==> src/rtl/seq_divider8_pkg.sv <==
// Shared definitions for the sequential signed divider.
// Contents: FSM state encodings, default operand and counter widths, and the
// quotient value returned on divide-by-zero.
package seq_divider8_pkg;

    localparam int WIDTH_DEF = 8;
    localparam int CNT_W_DEF = 4;

    localparam logic [1:0] ST_IDLE = 2'd0;
    localparam logic [1:0] ST_LOAD = 2'd1;
    localparam logic [1:0] ST_ITER = 2'd2;
    localparam logic [1:0] ST_FIX  = 2'd3;

    // Divide-by-zero reports a quotient of -1 (all ones).
    localparam logic [WIDTH_DEF-1:0] DBZ_QUOT = {WIDTH_DEF{1'b1}};

endpackage

==> src/rtl/adder8bit.sv <==
// Ripple-free behavioural adder with carry-in and carry-out.
// Ports:
//   a, b  : WIDTH-bit addends
//   cin   : carry in
//   sum   : WIDTH-bit sum
//   cout  : carry out
module adder8bit #(
    parameter int WIDTH = 8
) (
    input  logic [WIDTH-1:0] a,
    input  logic [WIDTH-1:0] b,
    input  logic             cin,
    output logic [WIDTH-1:0] sum,
    output logic             cout
);

    assign {cout, sum} = {1'b0, a} + {1'b0, b} + {{WIDTH{1'b0}}, cin};

endmodule

==> src/rtl/seq_divider8.sv <==
// Iterative signed divider, one quotient bit per clock (restoring algorithm).
// Quotient truncates toward zero; remainder takes the sign of the dividend.
// Ports:
//   clk, rst_n          : clock and synchronous active-low reset
//   start               : request a division (honoured only when idle)
//   dividend, divisor   : signed operands, captured when start is accepted
//   quotient, remainder : signed results, valid from the done cycle onward
//   busy                : operation in progress
//   done                : one-cycle completion pulse
//   dbz, ovf            : divide-by-zero / overflow flags of the last result
module seq_divider8
    import seq_divider8_pkg::*;
#(
    parameter int WIDTH = WIDTH_DEF,
    parameter int CNT_W = CNT_W_DEF
) (
    input  logic             clk,
    input  logic             rst_n,
    input  logic             start,
    input  logic [WIDTH-1:0] dividend,
    input  logic [WIDTH-1:0] divisor,
    output logic [WIDTH-1:0] quotient,
    output logic [WIDTH-1:0] remainder,
    output logic             busy,
    output logic             done,
    output logic             dbz,
    output logic             ovf
);

    localparam logic [WIDTH-1:0] MOST_NEG = {1'b1, {(WIDTH-1){1'b0}}};
    localparam logic [WIDTH-1:0] ALL_ONES = {WIDTH{1'b1}};
    localparam logic [WIDTH-1:0] ZERO_W   = {WIDTH{1'b0}};
    localparam logic [CNT_W-1:0] LAST_CNT = CNT_W'(WIDTH - 1);
    localparam logic [CNT_W-1:0] CNT_ONE  = {{(CNT_W-1){1'b0}}, 1'b1};

    // Two's-complement negation within WIDTH bits.
    function automatic logic [WIDTH-1:0] neg2c(input logic [WIDTH-1:0] v);
        neg2c = ~v + {{(WIDTH-1){1'b0}}, 1'b1};
    endfunction

    // Magnitude as an unsigned value; the most negative input maps to 2^(WIDTH-1).
    function automatic logic [WIDTH-1:0] mag(input logic [WIDTH-1:0] v);
        if (v[WIDTH-1]) begin
            mag = neg2c(v);
        end else begin
            mag = v;
        end
    endfunction

    logic [1:0]       state_r;
    logic [CNT_W-1:0] cnt_r;
    logic [WIDTH-1:0] dvd_r;
    logic [WIDTH-1:0] dvs_r;
    logic [WIDTH-1:0] dvs_mag_r;
    // The partial remainder is always below the divisor magnitude (<= 2^(WIDTH-1)),
    // so WIDTH bits hold it; the shifted value p_shift_s carries the WIDTH+1 bits.
    logic [WIDTH-1:0] p_r;
    logic [WIDTH-1:0] q_r;
    logic             sign_q_r;
    logic             sign_r_r;
    logic             dbz_int_r;
    logic             ovf_int_r;

    logic [WIDTH:0]   p_shift_s;
    logic [WIDTH-1:0] q_shift_s;
    logic [WIDTH-1:0] sum_s;
    logic             cout_s;
    logic [WIDTH:0]   t_s;

    assign p_shift_s = {p_r, q_r[WIDTH-1]};
    assign q_shift_s = {q_r[WIDTH-2:0], 1'b0};

    // T = P_shifted - {0,|divisor|} as P + ~|divisor| + 1.
    adder8bit #(.WIDTH(WIDTH)) u_sub (
        .a    (p_shift_s[WIDTH-1:0]),
        .b    (~dvs_mag_r),
        .cin  (1'b1),
        .sum  (sum_s),
        .cout (cout_s)
    );

    // Sign bit of the WIDTH+1-bit difference: no carry out means a borrow.
    assign t_s = {p_shift_s[WIDTH] ^ ~cout_s, sum_s};

    // Control FSM, datapath registers and registered outputs.
    always_ff @(posedge clk) begin
        if (!rst_n) begin
            state_r   <= ST_IDLE;
            cnt_r     <= {CNT_W{1'b0}};
            dvd_r     <= ZERO_W;
            dvs_r     <= ZERO_W;
            dvs_mag_r <= ZERO_W;
            p_r       <= ZERO_W;
            q_r       <= ZERO_W;
            sign_q_r  <= 1'b0;
            sign_r_r  <= 1'b0;
            dbz_int_r <= 1'b0;
            ovf_int_r <= 1'b0;
            quotient  <= ZERO_W;
            remainder <= ZERO_W;
            busy      <= 1'b0;
            done      <= 1'b0;
            dbz       <= 1'b0;
            ovf       <= 1'b0;
        end else begin
            done <= 1'b0;
            case (state_r)
                ST_IDLE: begin
                    if (start) begin
                        dvd_r   <= dividend;
                        dvs_r   <= divisor;
                        state_r <= ST_LOAD;
                    end
                end
                ST_LOAD: begin
                    q_r       <= mag(dvd_r);
                    dvs_mag_r <= mag(dvs_r);
                    sign_q_r  <= dvd_r[WIDTH-1] ^ dvs_r[WIDTH-1];
                    sign_r_r  <= dvd_r[WIDTH-1];
                    p_r       <= ZERO_W;
                    cnt_r     <= {CNT_W{1'b0}};
                    dbz_int_r <= (dvs_r == ZERO_W);
                    ovf_int_r <= (dvd_r == MOST_NEG) && (dvs_r == ALL_ONES);
                    busy      <= 1'b1;
                    state_r   <= ST_ITER;
                end
                ST_ITER: begin
                    if (!t_s[WIDTH]) begin
                        p_r <= t_s[WIDTH-1:0];
                        q_r <= {q_shift_s[WIDTH-1:1], 1'b1};
                    end else begin
                        p_r <= p_shift_s[WIDTH-1:0];
                        q_r <= q_shift_s;
                    end
                    cnt_r <= cnt_r + CNT_ONE;
                    if (cnt_r == LAST_CNT) begin
                        state_r <= ST_FIX;
                    end
                end
                ST_FIX: begin
                    if (dbz_int_r) begin
                        quotient  <= DBZ_QUOT;
                        remainder <= dvd_r;
                    end else if (ovf_int_r) begin
                        quotient  <= MOST_NEG;
                        remainder <= ZERO_W;
                    end else begin
                        quotient  <= sign_q_r ? neg2c(q_r) : q_r;
                        remainder <= sign_r_r ? neg2c(p_r) : p_r;
                    end
                    dbz     <= dbz_int_r;
                    ovf     <= ovf_int_r;
                    done    <= 1'b1;
                    busy    <= 1'b0;
                    state_r <= ST_IDLE;
                end
                default: begin
                    state_r <= ST_IDLE;
                    busy    <= 1'b0;
                end
            endcase
        end
    end

endmodule

==> config.mk <==
export PLATFORM = asap7
export DESIGN_NAME = seq_divider8
export DESIGN_NICKNAME = d
export VERILOG_FILES = /design/src/rtl/seq_divider8_pkg.sv /design/src/rtl/adder8bit.sv /design/src/rtl/seq_divider8.sv
export SDC_FILE = /design/constraint.sdc
export NUM_CORES = 1
export LEC_CHECK = 0
export CAP_MARGIN = 20
export CORE_UTILIZATION = 60
export CORNER = TC
export DETAILED_ROUTE_END_ITERATION = 16
export DONT_BUFFER_PORTS = 1
export GPL_TIMING_DRIVEN = 0
export PLACE_DENSITY_LB_ADDON = 0.08
export SLEW_MARGIN = 20
export SYNTH_ARGS = -nofsm -noshare
export SYNTH_HDL_FRONTEND = slang
export SYNTH_HIERARCHICAL = 1
export SYNTH_MINIMUM_KEEP_SIZE = 0
export SYNTH_SLANG_ARGS = --single-unit
==> constraint.sdc <==
# times in ps, capacitances in fF
create_clock -name clk -period 640 [get_ports clk]
set_input_delay 64 -clock clk [delete_from_list [all_inputs] [get_ports clk]]
set_output_delay 64 -clock clk [all_outputs]
set_load 1 [all_outputs]
# Word-level counts from Yosys, hierarchy flattened
# Cells that the tools add are included.
# Widths: inputs -> output; s select.
dict set report op_classes {
  eq_ne 8
  addsub 7
  n_reduce_logical 7
  muxes 18
  bitwise 8
}
# cell count
set ops {}
lappend ops {{$mux 8} 9}
lappend ops {{$not 8->8} 5}
lappend ops {{$add 8x1->8 const B} 4}
lappend ops {{$pmux 8 s2} 2}
lappend ops {{$eq 8x8->1 const B} 2}
lappend ops {{$add 8x8->9} 1}
lappend ops {{$add 9x1->9 const B} 1}
lappend ops {{$logic_not 8->1} 1}
lappend ops {{$pmux 2 s4} 1}
lappend ops {{$pmux 4 s2} 1}
lappend ops {{$add 4x1->4 const B} 1}
lappend ops {{$eq 2x2->1 const B} 2}
lappend ops {{$eq 4x3->1 const B} 1}
lappend ops {{$mux 2} 2}
lappend ops {{$ne 2x2->1 const B} 2}
lappend ops {{$reduce_and 2->1} 2}
lappend ops {{$reduce_bool 2->1} 2}
lappend ops {{$eq 2x1->1 const B} 1}
lappend ops {{$logic_not 2->1} 1}
lappend ops {{$mux 1} 2}
lappend ops {{$pmux 1 s2} 1}
lappend ops {{$xor 1x1->1} 2}
lappend ops {{$logic_and 1x1->1} 1}
lappend ops {{$not 1->1} 1}
dict set report totals {
  output_inout_bits 20
  inputBits 19
  word_cells 65
  ff_bits 70
}

# Logic depth before layout (Yosys ltp)
# Gate-level depths: netlist of the first run.
dict set report logic_depth {
  word_depth 7
  depth_mapped 14
  mapped_depth_nobuf 13
}

# By module
# Netlist of the first run, hierarchy kept.
# mod cells_each n_inst seq_area_each_um2 area_per_inst_um2
set by_module_without_submodules {}
lappend by_module_without_submodules {seq_divider8 444 1 20.412 56.585}
lappend by_module_without_submodules {adder8bit 46 1 0.000 5.628}

# Worst setup path before layout of the first run
# Ideal clock, no wire load.
dict set report synth_path {
  path_type {register to register}
  start {register q_r[7]}
  end {register p_r[4]}
  path_buffers 1
  period_less_slack_ps 442.6
  t_arrival_ps 436.9
  t_required_ps 634.3
  stages_incl_launch_ff 15
  path_slack_ps 197.4
  setup_time_ps 5.7
  cell_sequence {DFFHQNx1 -> INVx1 -> FAx1 -> INVx3 -> FAx1 -> INVx1 -> MAJx2 -> MAJx2 -> AND4x1 -> OR3x1 -> XOR2x2 -> BUFx6f -> NAND2x1 -> OA211x2 -> OA21x2}
}
dict set report synth_via {
  elab_chain_cells 6
}
# element line
set synth_rtl {}
lappend synth_rtl {{from (decl)} seq_divider8.sv:58} ;# logic [WIDTH-1:0] q_r;
lappend synth_rtl {{from (signal assigned)} seq_divider8.sv:116} ;# q_r <= mag(dvd_r);
lappend synth_rtl {{from (signal assigned)} seq_divider8.sv:130} ;# q_r <= {q_shift_s[WIDTH-1:1], 1'b1};
lappend synth_rtl {{from (signal assigned)} seq_divider8.sv:133} ;# q_r <= q_shift_s;
lappend synth_rtl {{$add 8x8->9} adder8bit.sv:17} ;# assign {cout, sum} = {1'b0, a} + {1'b0, b} + {{WIDTH{1'b0}}, cin};
lappend synth_rtl {{$add 9x1->9} adder8bit.sv:17}
lappend synth_rtl {{via cout_s} seq_divider8.sv:67} ;# logic cout_s;
lappend synth_rtl {{$not 1->1} seq_divider8.sv:83} ;# assign t_s = {p_shift_s[WIDTH] ^ ~cout_s, sum_s};
lappend synth_rtl {{$xor 1x1->1} seq_divider8.sv:83}
lappend synth_rtl {{$mux 8} seq_divider8.sv:128} ;# if (!t_s[WIDTH]) begin
lappend synth_rtl {{$pmux 8 s2} seq_divider8.sv:107} ;# case (state_r)
lappend synth_rtl {{to (signal assigned)} seq_divider8.sv:129} ;# p_r <= t_s[WIDTH-1:0];
lappend synth_rtl {{to (signal assigned)} seq_divider8.sv:132} ;# p_r <= p_shift_s[WIDTH-1:0];
lappend synth_rtl {{to (decl)} seq_divider8.sv:57} ;# logic [WIDTH-1:0] p_r;
# The timed path passes the listed nets, and every way through them passes these cells.
# A chain may end at the register's enable or synchronous reset.

# Worst setup path in the final report of the first run
# Same ends and word-level chain as after synthesis.

==> results of run 1 <==
==> kinds of logic (layout without fill, tap and decap cells) <==
logic type,after synthesis,in the layout,synth area share
AND/OR/NAND/NOR,150,150,0.224
AO/OA/AOI/OAI,134,134,0.249
flip-flops,70,70,0.328
buffers and inverters,95,124,0.0968
other,1,1,0.000703
adder cells (fa/ha/maj),9,9,0.0216
XOR/XNOR,31,31,0.0799
==> routing by layer <==
layer,GRT usage,wire [um],share of wire
M2,0.228,468,0.39
M3,0.207,605,0.50
M4,0.0262,101,0.083
M5,0.0312,37,0.031
M6,0,0,0
M7,0,0,0
==> sequential cells by signal, summed over array words and instances, names as in the netlist, 2 cells and up <==
register	cells
p_r	8
cnt_r	4
remainder	8
quotient	8
state_r	2
dvd_r	8
dvs_mag_r	8
q_r	8
dvs_r	8
==> worst max path at each step <==
| stage | endpoint | slack [ps] | cells past startpoint |
|---|---|---|---|
| finish | p_r[4] | 158 | 14 |
| global route | p_r[4] | 144 | 14 |
| CTS | p_r[4] | 161 | 14 |
| detailed placement | p_r[4] | 166 | 14 |
| global placement | p_r[4] | 172 | 14 |
| floorplan | p_r[4] | 197 | 14 |
==> area by class of cell <==
cell class | instances | share of cell area
multi-input combinational | 324 | 0.530
sequential | 70 | 0.303
buffer | 37 | 0.0504
inverter | 58 | 0.0389
tap | 74 | 0.0320
clock buffer | 14 | 0.0279
timing repair buffer | 13 | 0.0141
clock inverter | 2 | 0.00281
tie | 1 | 0.000649
==> repair_timing <==
item | in CTS | in global routing
hold buffers | 0 | 13
gates resized for setup | 0 | 0
setup buffers | 0 | 0
endpoints found under the hold margin | 0 | 13
==> per-stage QoR <==
stage / total power [mW] / cells / util
after floorplan: 0.270 / 490 / -
after global placement: 0.280 / 564 / 0.635
after detailed placement: 0.282 / 564 / 0.635
after CTS: 0.382 / 580 / 0.655
after global routing: 0.395 / 593 / 0.664
final: 0.384 / 593 / 0.664
==> worst max-delay path: cells and delay by family (launching register included) <==
family | cells | cell delay [ps]
flops | 1 | 81
fa+ha+maj | 4 | 128
xor+xnor | 1 | 55
buf+inv | 4 | 84
compound gates | 2 | 61
simple gates | 3 | 68
==> power breakdown <==
group	internal, mW	total, mW	switching [mW]
registers	0.142	0.152	0.0102
clock network	0.0562	0.106	0.0494
logic	0.0658	0.126	0.0603
total	0.264	0.384	0.120
==> cells in the mapped netlist (all sizes together) <==
| cell | instances | area share |
|---|---|---|
| OA211 | 48 | 0.090 |
| AO31 | 2 | 0.0075 |
| OR5 | 1 | 0.0019 |
| AOI211 | 6 | 0.017 |
| NOR2 | 26 | 0.037 |
| XOR2 | 15 | 0.039 |
| MAJ | 7 | 0.015 |
| TIEHI | 1 | 0.00070 |
| AND3 | 20 | 0.028 |
| AOI21 | 3 | 0.0056 |
| OA21 | 23 | 0.038 |
| XNOR2 | 16 | 0.041 |
| AND4 | 10 | 0.016 |
| OR4 | 5 | 0.0084 |
| AO21 | 28 | 0.039 |
| OR3 | 17 | 0.024 |
| DFFHQN | 70 | 0.33 |
| AND5 | 5 | 0.012 |
| INV | 58 | 0.042 |
| AO32 | 4 | 0.0075 |
| NAND2 | 34 | 0.048 |
| AND2 | 19 | 0.029 |
| AO222 | 4 | 0.011 |
| OR2 | 13 | 0.019 |
| AO221 | 1 | 0.0023 |
| AO22 | 2 | 0.0047 |
| BUF | 37 | 0.055 |
| AOI221 | 1 | 0.0033 |
| OAI21 | 12 | 0.022 |
| FA | 2 | 0.0066 |
==> flow_metrics.py, run 1 <==
metrics = {
    "outcome": {
        "status": "completed",
    },
    "die": {
        "fp-row-count": 37,
        "die_x_um": 12.2,
        "die_h_um": 12.2,
        "core_area_sq_um": 101,
        "start_util": 0.613,
        "die-area_sq_um": 148,
        "ioPinCount": 39,
    },
    "sta": {
        "worst_pin_slew_ps": 87.1,
        "period_share": 0.753,
        "setup_viol": 0,
        "hold_viol": 0,
        "timing.hold.ws_ps": 5.61,
        "slew_viol_final": 0,
        "slew-limit-headroom": 0.728,
        "fin_skew_ps": 6.84,
        "max_freq_ghz": 2.08,
        "rsz0062_at_grt": "no",
        "fin_tns_setup_ps": 0,
        "period_minus_slack_ps": 482,
        "timing.final.ws_setup_ps": 158,
    },
    "clocking": {
        "clkLatencyLatePin_ps": 67,
        "cts_tree": "built",
        "cts_max_level": 3,
        "clockBufferDepth": 2,
        "clkSlewWorstSetupHoldPaths_ps": 40,
        "cts_buffers": 9,
        "clock-sinks": 70,
        "root_buffer": "BUFx2",
    },
    "finish": {
        "seq_area_sq_um": 20.4,
        "final_cell_mix": "70 x DFFHQNx1, 55 x INVx1, 48 x OA211x2",
        "multi_input_area_sq_um": 35.7,
        "syn_to_final_growth_pct": 8.32,
        "design_area_sq_um": 67.4,
        "nets": 535,
        "drive_gt1_frac": 0.428,
        "antenna_cells": 0,
        "nFillCells": 563,
        "layout_commonest_cell": "DFFHQNx1",
    },
    "synth": {
        "avgSynthCellArea_sq_um": 0.127,
        "netlist_area_sq_um": 62.2,
        "synth.distinct_cells": 43,
        "ys_warn_count": 33,
        "synth_cells": 490,
        "synth_nets": 511,
        "synth-seq-area-share": 0.328,
        "ys_seq_elements": 70,
    },
    "route": {
        "dr.pass1.iters": 6,
        "drt_iter0_markers": 154,
        "route.detailed.drc": 0,
        "drtAntennaViolNets": 0,
        "vias": 4329,
        "avgViaCountPerCell": 7.30,
        "wl_per_cell_um": 2.05,
        "wl_um": 1210,
    },
    "global_route": {
        "grt_max_degree": 13,
        "grt_pass1_wl_um": 1930,
        "gr-total-overflow": 0,
        "grt_pass1_vias": 3920,
        "grtUsageTotal": 0.101,
    },
    "pwr": {
        "vdd_drop_max_mv": 2.43,
        "leakage_nw": 63.9,
        "cellPowerDensity_nw_per_um2": 5690,
    },
    "place": {
        "dp.final_hpwl_um": 894,
        "place_ws_ps": 166,
        "numPortBuffers": 0,
        "placed_area_sq_um": 64.4,
        "gp_congestion": 0.547,
    },
    "worst_setup_path": {
        "crit_arrival_ps": 546,
        "rrSetupSlack_ps": 158,
        "endpoint_kind": "register",
        "path_cells": "INVx1, FAx1, INVx3, FAx1, INVx1, MAJx2, MAJx2, AND4x1, OR3x1, XOR2x2, BUFx6f, NAND2x1, OA211x2, OA21x2",
        "r2r_start": "q_r[7]",
        "ff2ff_path_depth": 14,
        "slowest_stage": "DFFHQNx1",
        "criticalPathCategory": "reg -> reg",
        "crit_path_start_kind": "register",
        "cp-startpoint": "q_r[7]",
        "critPathMaxStageDelay_ps": 81,
        "required_ps": 705,
        "r2r-end": "p_r[4]",
        "crit_fanout": 10,
    },
    "run": {
        "maxCapViolCount": 0,
    },
    "min_path": {
        "hold_class": "in -> reg",
        "min_to": "dvd_r[7]",
        "hold_start": "dividend[7]",
        "holdPathStages": 1,
    },
}
Power figures use the tool's default switching activity.
==> run 2: changes to the inputs <==
CORE_UTILIZATION = 57   (was 60)
clock period = 400 ps   (was 640 ps; I/O delays follow)
==> run 2 against run 1 <==
  * The flow now finishes with violations (setup timing)
  * Wire length grew 7.2%
  * Non-clock buffer count grew 31
  * Combinational power grew 78%
  * Register-to-register slack lost 180 ps
  * Sequential power grew 60%
  * Sequential share of layout area shrank 1.1 points
  * Maximum frequency grew 15%
  * Clock-buffer cell count shrank 1
  * Critical endpoint is now p_r[3]
  * Largest power group unchanged
==> flow_metrics.py, run 2 (synthesis results as in run 1) <==
metrics = {
    "outcome": {
        "status": "complete, but fails checks",
        "violations": "setup timing",
    },
    "sta": {
        "timing.final.ws_setup_ps": -18.7,
        "slew-limit-headroom": 0.732,
        "max_freq_ghz": 2.39,
        "fin_tns_setup_ps": -110,
        "setup_viol": 7,
        "fin_skew_ps": 6.27,
        "hold_viol": 0,
        "slew_viol_final": 0,
        "period_minus_slack_ps": 419,
        "period_share": 1.05,
        "rsz0062_at_grt": "yes",
        "worst_pin_slew_ps": 85.7,
    },
    "min_path": {
        "hold_class": "in -> reg",
    },
    "worst_setup_path": {
        "endpoint_kind": "register",
        "crit_buf_inv": 4,
        "rrSetupSlack_ps": -19,
        "slowest_stage": "DFFHQNx2",
        "crit_path_start_kind": "register",
        "crit_fanout": 4,
        "criticalPathCategory": "reg -> reg",
        "path_cells": "INVx2, FAx1, INVx3, FAx1, INVx1, MAJx2, MAJx2, AND4x1, OR3x2, XOR2x2, BUFx6f, NAND2x1, OA211x2, OA21x2",
        "path_delay_family": "adder cells",
        "required_ps": 465,
        "crit_arrival_ps": 484,
        "critPathMaxStageDelay_ps": 71,
    },
    "route": {
        "drt_iter0_markers": 94,
        "dr_wl_m4_um": 88,
        "wl_m3_um": 642,
        "wl_per_cell_um": 2.08,
        "wl_m2_um": 525,
        "dr.pass1.iters": 4,
        "route.detailed.drc": 0,
        "avgViaCountPerCell": 7.22,
        "drtAntennaViolNets": 0,
        "vias": 4513,
        "wl_um": 1300,
    },
    "pwr": {
        "leakage_nw": 67.0,
        "cellPowerDensity_nw_per_um2": 9110,
        "vdd_drop_max_mv": 3.18,
    },
    "clocking": {
        "clock-sinks": 70,
        "cts_tree": "built",
        "cts_max_level": 3,
        "cts_buffers": 9,
        "clockBufferDepth": 2,
        "clkSlewWorstSetupHoldPaths_ps": 37,
        "clkLatencyLatePin_ps": 67,
        "root_buffer": "BUFx2",
    },
    "die": {
        "die-area_sq_um": 155,
        "fp-row-count": 38,
        "ioPinCount": 39,
        "start_util": 0.585,
        "die_h_um": 12.4,
        "core_area_sq_um": 106,
        "die_x_um": 12.4,
    },
    "global_route": {
        "grt_pass1_vias": 4239,
        "grtUsageTotal": 0.106,
        "gr-total-overflow": 0,
        "grt_max_degree": 13,
        "grt_pass1_wl_um": 2060,
    },
    "finish": {
        "layout_commonest_cell": "DFFHQNx1",
        "drive_gt1_frac": 0.464,
        "final_cell_mix": "69 x DFFHQNx1, 67 x BUFx2, 54 x INVx1",
        "syn_to_final_growth_pct": 12.3,
        "antenna_cells": 0,
        "nFillCells": 593,
        "nets": 566,
    },
    "place": {
        "gp_congestion": 0.538,
        "numPortBuffers": 0,
        "dp.final_hpwl_um": 915,
        "place_ws_ps": -66.3,
    },
    "run": {
        "maxCapViolCount": 0,
    },
}
==> run 2: cell type report <==
type	count	area, sq um	share of cell area
clock inverter	2	0.190	0.00271
sequential	70	20.4	0.292
tap	76	2.22	0.0317
buffer	37	3.40	0.0486
tie	1	0.0437	0.000626
multi-input combinational	324	35.8	0.512
inverter	58	2.64	0.0378
timing repair buffer	44	3.37	0.0482
clock buffer	13	1.85	0.0265
==> run 2: final timing paths <==
kind	cells past startpoint	to	startpoint
worst max-delay path	14	p_r[3]	q_r[7]
worst min-delay path	3	state_r[0]	start
worst max register to register	14	p_r[3]	q_r[7]
worst min register to register	1	quotient[7]	quotient[7]
==> run 2: through the flow <==
stage / utilization / hold slack, ps / cell area [sq um] / total power [mW] / cells
after detailed placement: 0.606 / 59.6 / 64.4 / 0.451 / 566
final: 0.657 / 5.72 / 69.9 / 0.636 / 625
after CTS: 0.655 / 3.97 / 69.7 / 0.634 / 623
after global placement: 0.606 / 59.5 / 64.4 / 0.449 / 566
after global routing: 0.657 / 1.71 / 69.9 / 0.654 / 625
after floorplan: - / 56.0 / 62.2 / 0.432 / 490
==> run 2: power by group <==
group | switching, mW | internal [mW]
clock | 0.0803 | 0.0897
sequential | 0.0161 | 0.227
combinational | 0.102 | 0.121
total | 0.199 | 0.438
==> run 2: tightest hold or removal path: stages <==
cell and delay, ps:
BUFx2 15, AO21x1 19, AND2x2 18
==> run 2: routing by layer <==
layer	share of wire	global-route usage	up-vias
M1	-	-	1789
M2	0.40	0.241	2484
M7	0	0	-
M5	0.032	0.0299	3
M4	0.068	0.0268	44
M6	0.00077	0	0
M3	0.49	0.217	193
==> run 2: timing repair <==
item / in CTS / in global routing
cloned: 1 / 0
hold buffers: 35 / 1
pin swaps: 8 / 4
gates resized for setup: 3 / 0
endpoints found under the hold margin: 22 / 1
setup buffers: 6 / 1
setup endpoints to repair: 9 / 9
==> run 3: changes to the inputs <==
CORE_UTILIZATION = 60   (was 57)
GPL_ROUTABILITY_DRIVEN = 0   (was default)
clock period = 530 ps   (was 400 ps; I/O delays follow)
==> run 3 against run 2 <==
  * The run now ends clean
  * First-iteration DRC count grew 59%
  * Sequential power down 25%
  * Critical endpoint is now p_r[4]
  * Highest routed layer is now M5
  * Maximum frequency decreased by 13%
  * Clock power is 25% lower
  * Clock skew up 0.87 ps
  * Clock-buffer cell count rose by 1
  * Via count fell by 3.7%
==> flow_metrics.py, run 3 (synthesis results as in run 1) <==
metrics = {
    "clocking": {
        "cts_buffers": 9,
        "clock-sinks": 70,
        "clkLatencyLatePin_ps": 67,
        "clkSlewWorstSetupHoldPaths_ps": 40,
        "cts_max_level": 3,
        "cts_tree": "built",
        "cts_hold_buf": 17,
        "root_buffer": "BUFx2",
        "clockBufferDepth": 2,
        "ctsResizeCount": 0,
        "cts_setup_buffers": 0,
    },
    "worst_setup_path": {
        "rrSetupSlack_ps": 49,
        "r2r_start": "q_r[7]",
        "ff2ff_path_depth": 14,
        "r2r-end": "p_r[4]",
        "cp-startpoint": "q_r[7]",
        "required_ps": 595,
        "crit_fanout": 10,
        "endpoint_kind": "register",
        "criticalPathCategory": "reg -> reg",
        "crit_path_start_kind": "register",
        "crit_path_end": "p_r[4]",
        "crit_arrival_ps": 546,
    },
    "finish": {
        "antenna_cells": 0,
        "syn_to_final_growth_pct": 8.91,
        "final_cell_mix": "70 x DFFHQNx1, 55 x INVx1, 50 x BUFx2",
        "nets": 540,
        "final_util": 0.668,
        "fin_cells": 598,
        "drive_gt1_frac": 0.433,
        "layout_commonest_cell": "DFFHQNx1",
        "design_area_sq_um": 67.8,
    },
    "die": {
        "die_h_um": 12.2,
        "die-area_sq_um": 148,
        "core_area_sq_um": 101,
        "fp-row-count": 37,
        "ioPinCount": 39,
        "die_x_um": 12.2,
        "start_util": 0.613,
    },
    "sta": {
        "setup_viol": 0,
        "hold_viol": 0,
        "worst_pin_slew_ps": 88.2,
        "rsz0062_at_grt": "no",
        "fin_skew_ps": 7.14,
        "period_share": 0.908,
        "timing.hold.ws_ps": 10.7,
        "slew_viol_final": 0,
        "slew-limit-headroom": 0.724,
        "fin_tns_setup_ps": 0,
        "period_minus_slack_ps": 481,
        "max_freq_ghz": 2.08,
    },
    "place": {
        "placed_area_sq_um": 64.4,
        "post-place-cells": 564,
        "dp.final_hpwl_um": 894,
        "numPortBuffers": 0,
    },
    "pwr": {
        "pwr-share-seq": 0.396,
        "comb_power_share": 0.330,
        "leakage_nw": 64.2,
        "p_sw_uw": 145,
        "cellPowerDensity_nw_per_um2": 6840,
        "p_int_uw": 319,
        "vdd_drop_max_mv": 2.94,
        "p_sw_frac": 0.312,
        "pwr-share-clk": 0.275,
    },
    "route": {
        "route.detailed.drc": 0,
        "wl_per_cell_um": 2.04,
        "avgViaCountPerCell": 7.27,
        "drtAntennaViolNets": 0,
        "dr.pass1.iters": 4,
        "wl_um": 1220,
        "drt_iter0_markers": 149,
        "vias": 4348,
    },
    "global_route": {
        "grtUsageTotal": 0.102,
        "gr-total-overflow": 0,
        "use_m2": 0.231,
        "m4_usage": 0.0257,
        "grt_pass1_vias": 4030,
        "busiest_layer": "M2",
        "grt_max_degree": 13,
        "grt_use_m3": 0.208,
        "grt_pass1_wl_um": 1950,
    },
    "outcome": {
        "status": "completed",
    },
    "min_path": {
        "hold_class": "in -> reg",
    },
    "run": {
        "maxCapViolCount": 0,
    },
}
run 3: layer usage:
layer  share of wire  wire length, um
M7                 0                0
M6                 0                0
M5             0.030               36
M4             0.089              108
M3              0.50              607
M2              0.38              466
run 3: worst min-delay path by stage:
stage	start	endpoint	slack [ps]	cells after the start
after floorplan	quotient[7]	quotient[7]	59	1
after global placement	quotient[7]	quotient[7]	63	1
after detailed placement	quotient[7]	quotient[7]	64	1
after CTS	start	state_r[0]	0.9	2
after global routing	rst_n	dbz	5	2
final	dividend[5]	dvd_r[5]	11	2
run 3: power groups by stage:
stage               logic, mW  clock network (mW)  registers [mW]
finish                  0.153               0.127           0.183
global route            0.160               0.133           0.184
CTS                     0.152               0.128           0.183
detailed placement      0.150                   0           0.190
global placement        0.148                   0           0.190
floorplan               0.137                   0           0.188
run 3: cell type report:
class	count	area (sq um)
plain buffers	37	3.40
clock buffers	14	1.88
clock inverters	2	0.190
fillers	566	33.7
inverters	58	2.62
multi-input cells	324	35.7
flip-flops and latches	70	20.4
well taps	74	2.16
tie cells	1	0.0437
repair buffers	18	1.31
run 3: critical path, cell delays in order, from the launching register on:
cell      delay (ps)
DFFHQNx1          81
INVx1             24
FAx1              35
INVx3             15
FAx1              31
INVx1             17
MAJx2             30
MAJx2             32
AND4x1            19
OR3x1             41
XOR2x2            55
BUFx6f            28
NAND2x1            9
OA211x2           38
OA21x2            24
run 3: metrics by stage:
step | power [mW] | setup WS (ps)
finish | 0.463 | 48.7
global route | 0.477 | 33.7
CTS | 0.464 | 50.8
detailed placement | 0.340 | 56.3
global placement | 0.339 | 61.7
floorplan | 0.326 | 87.4
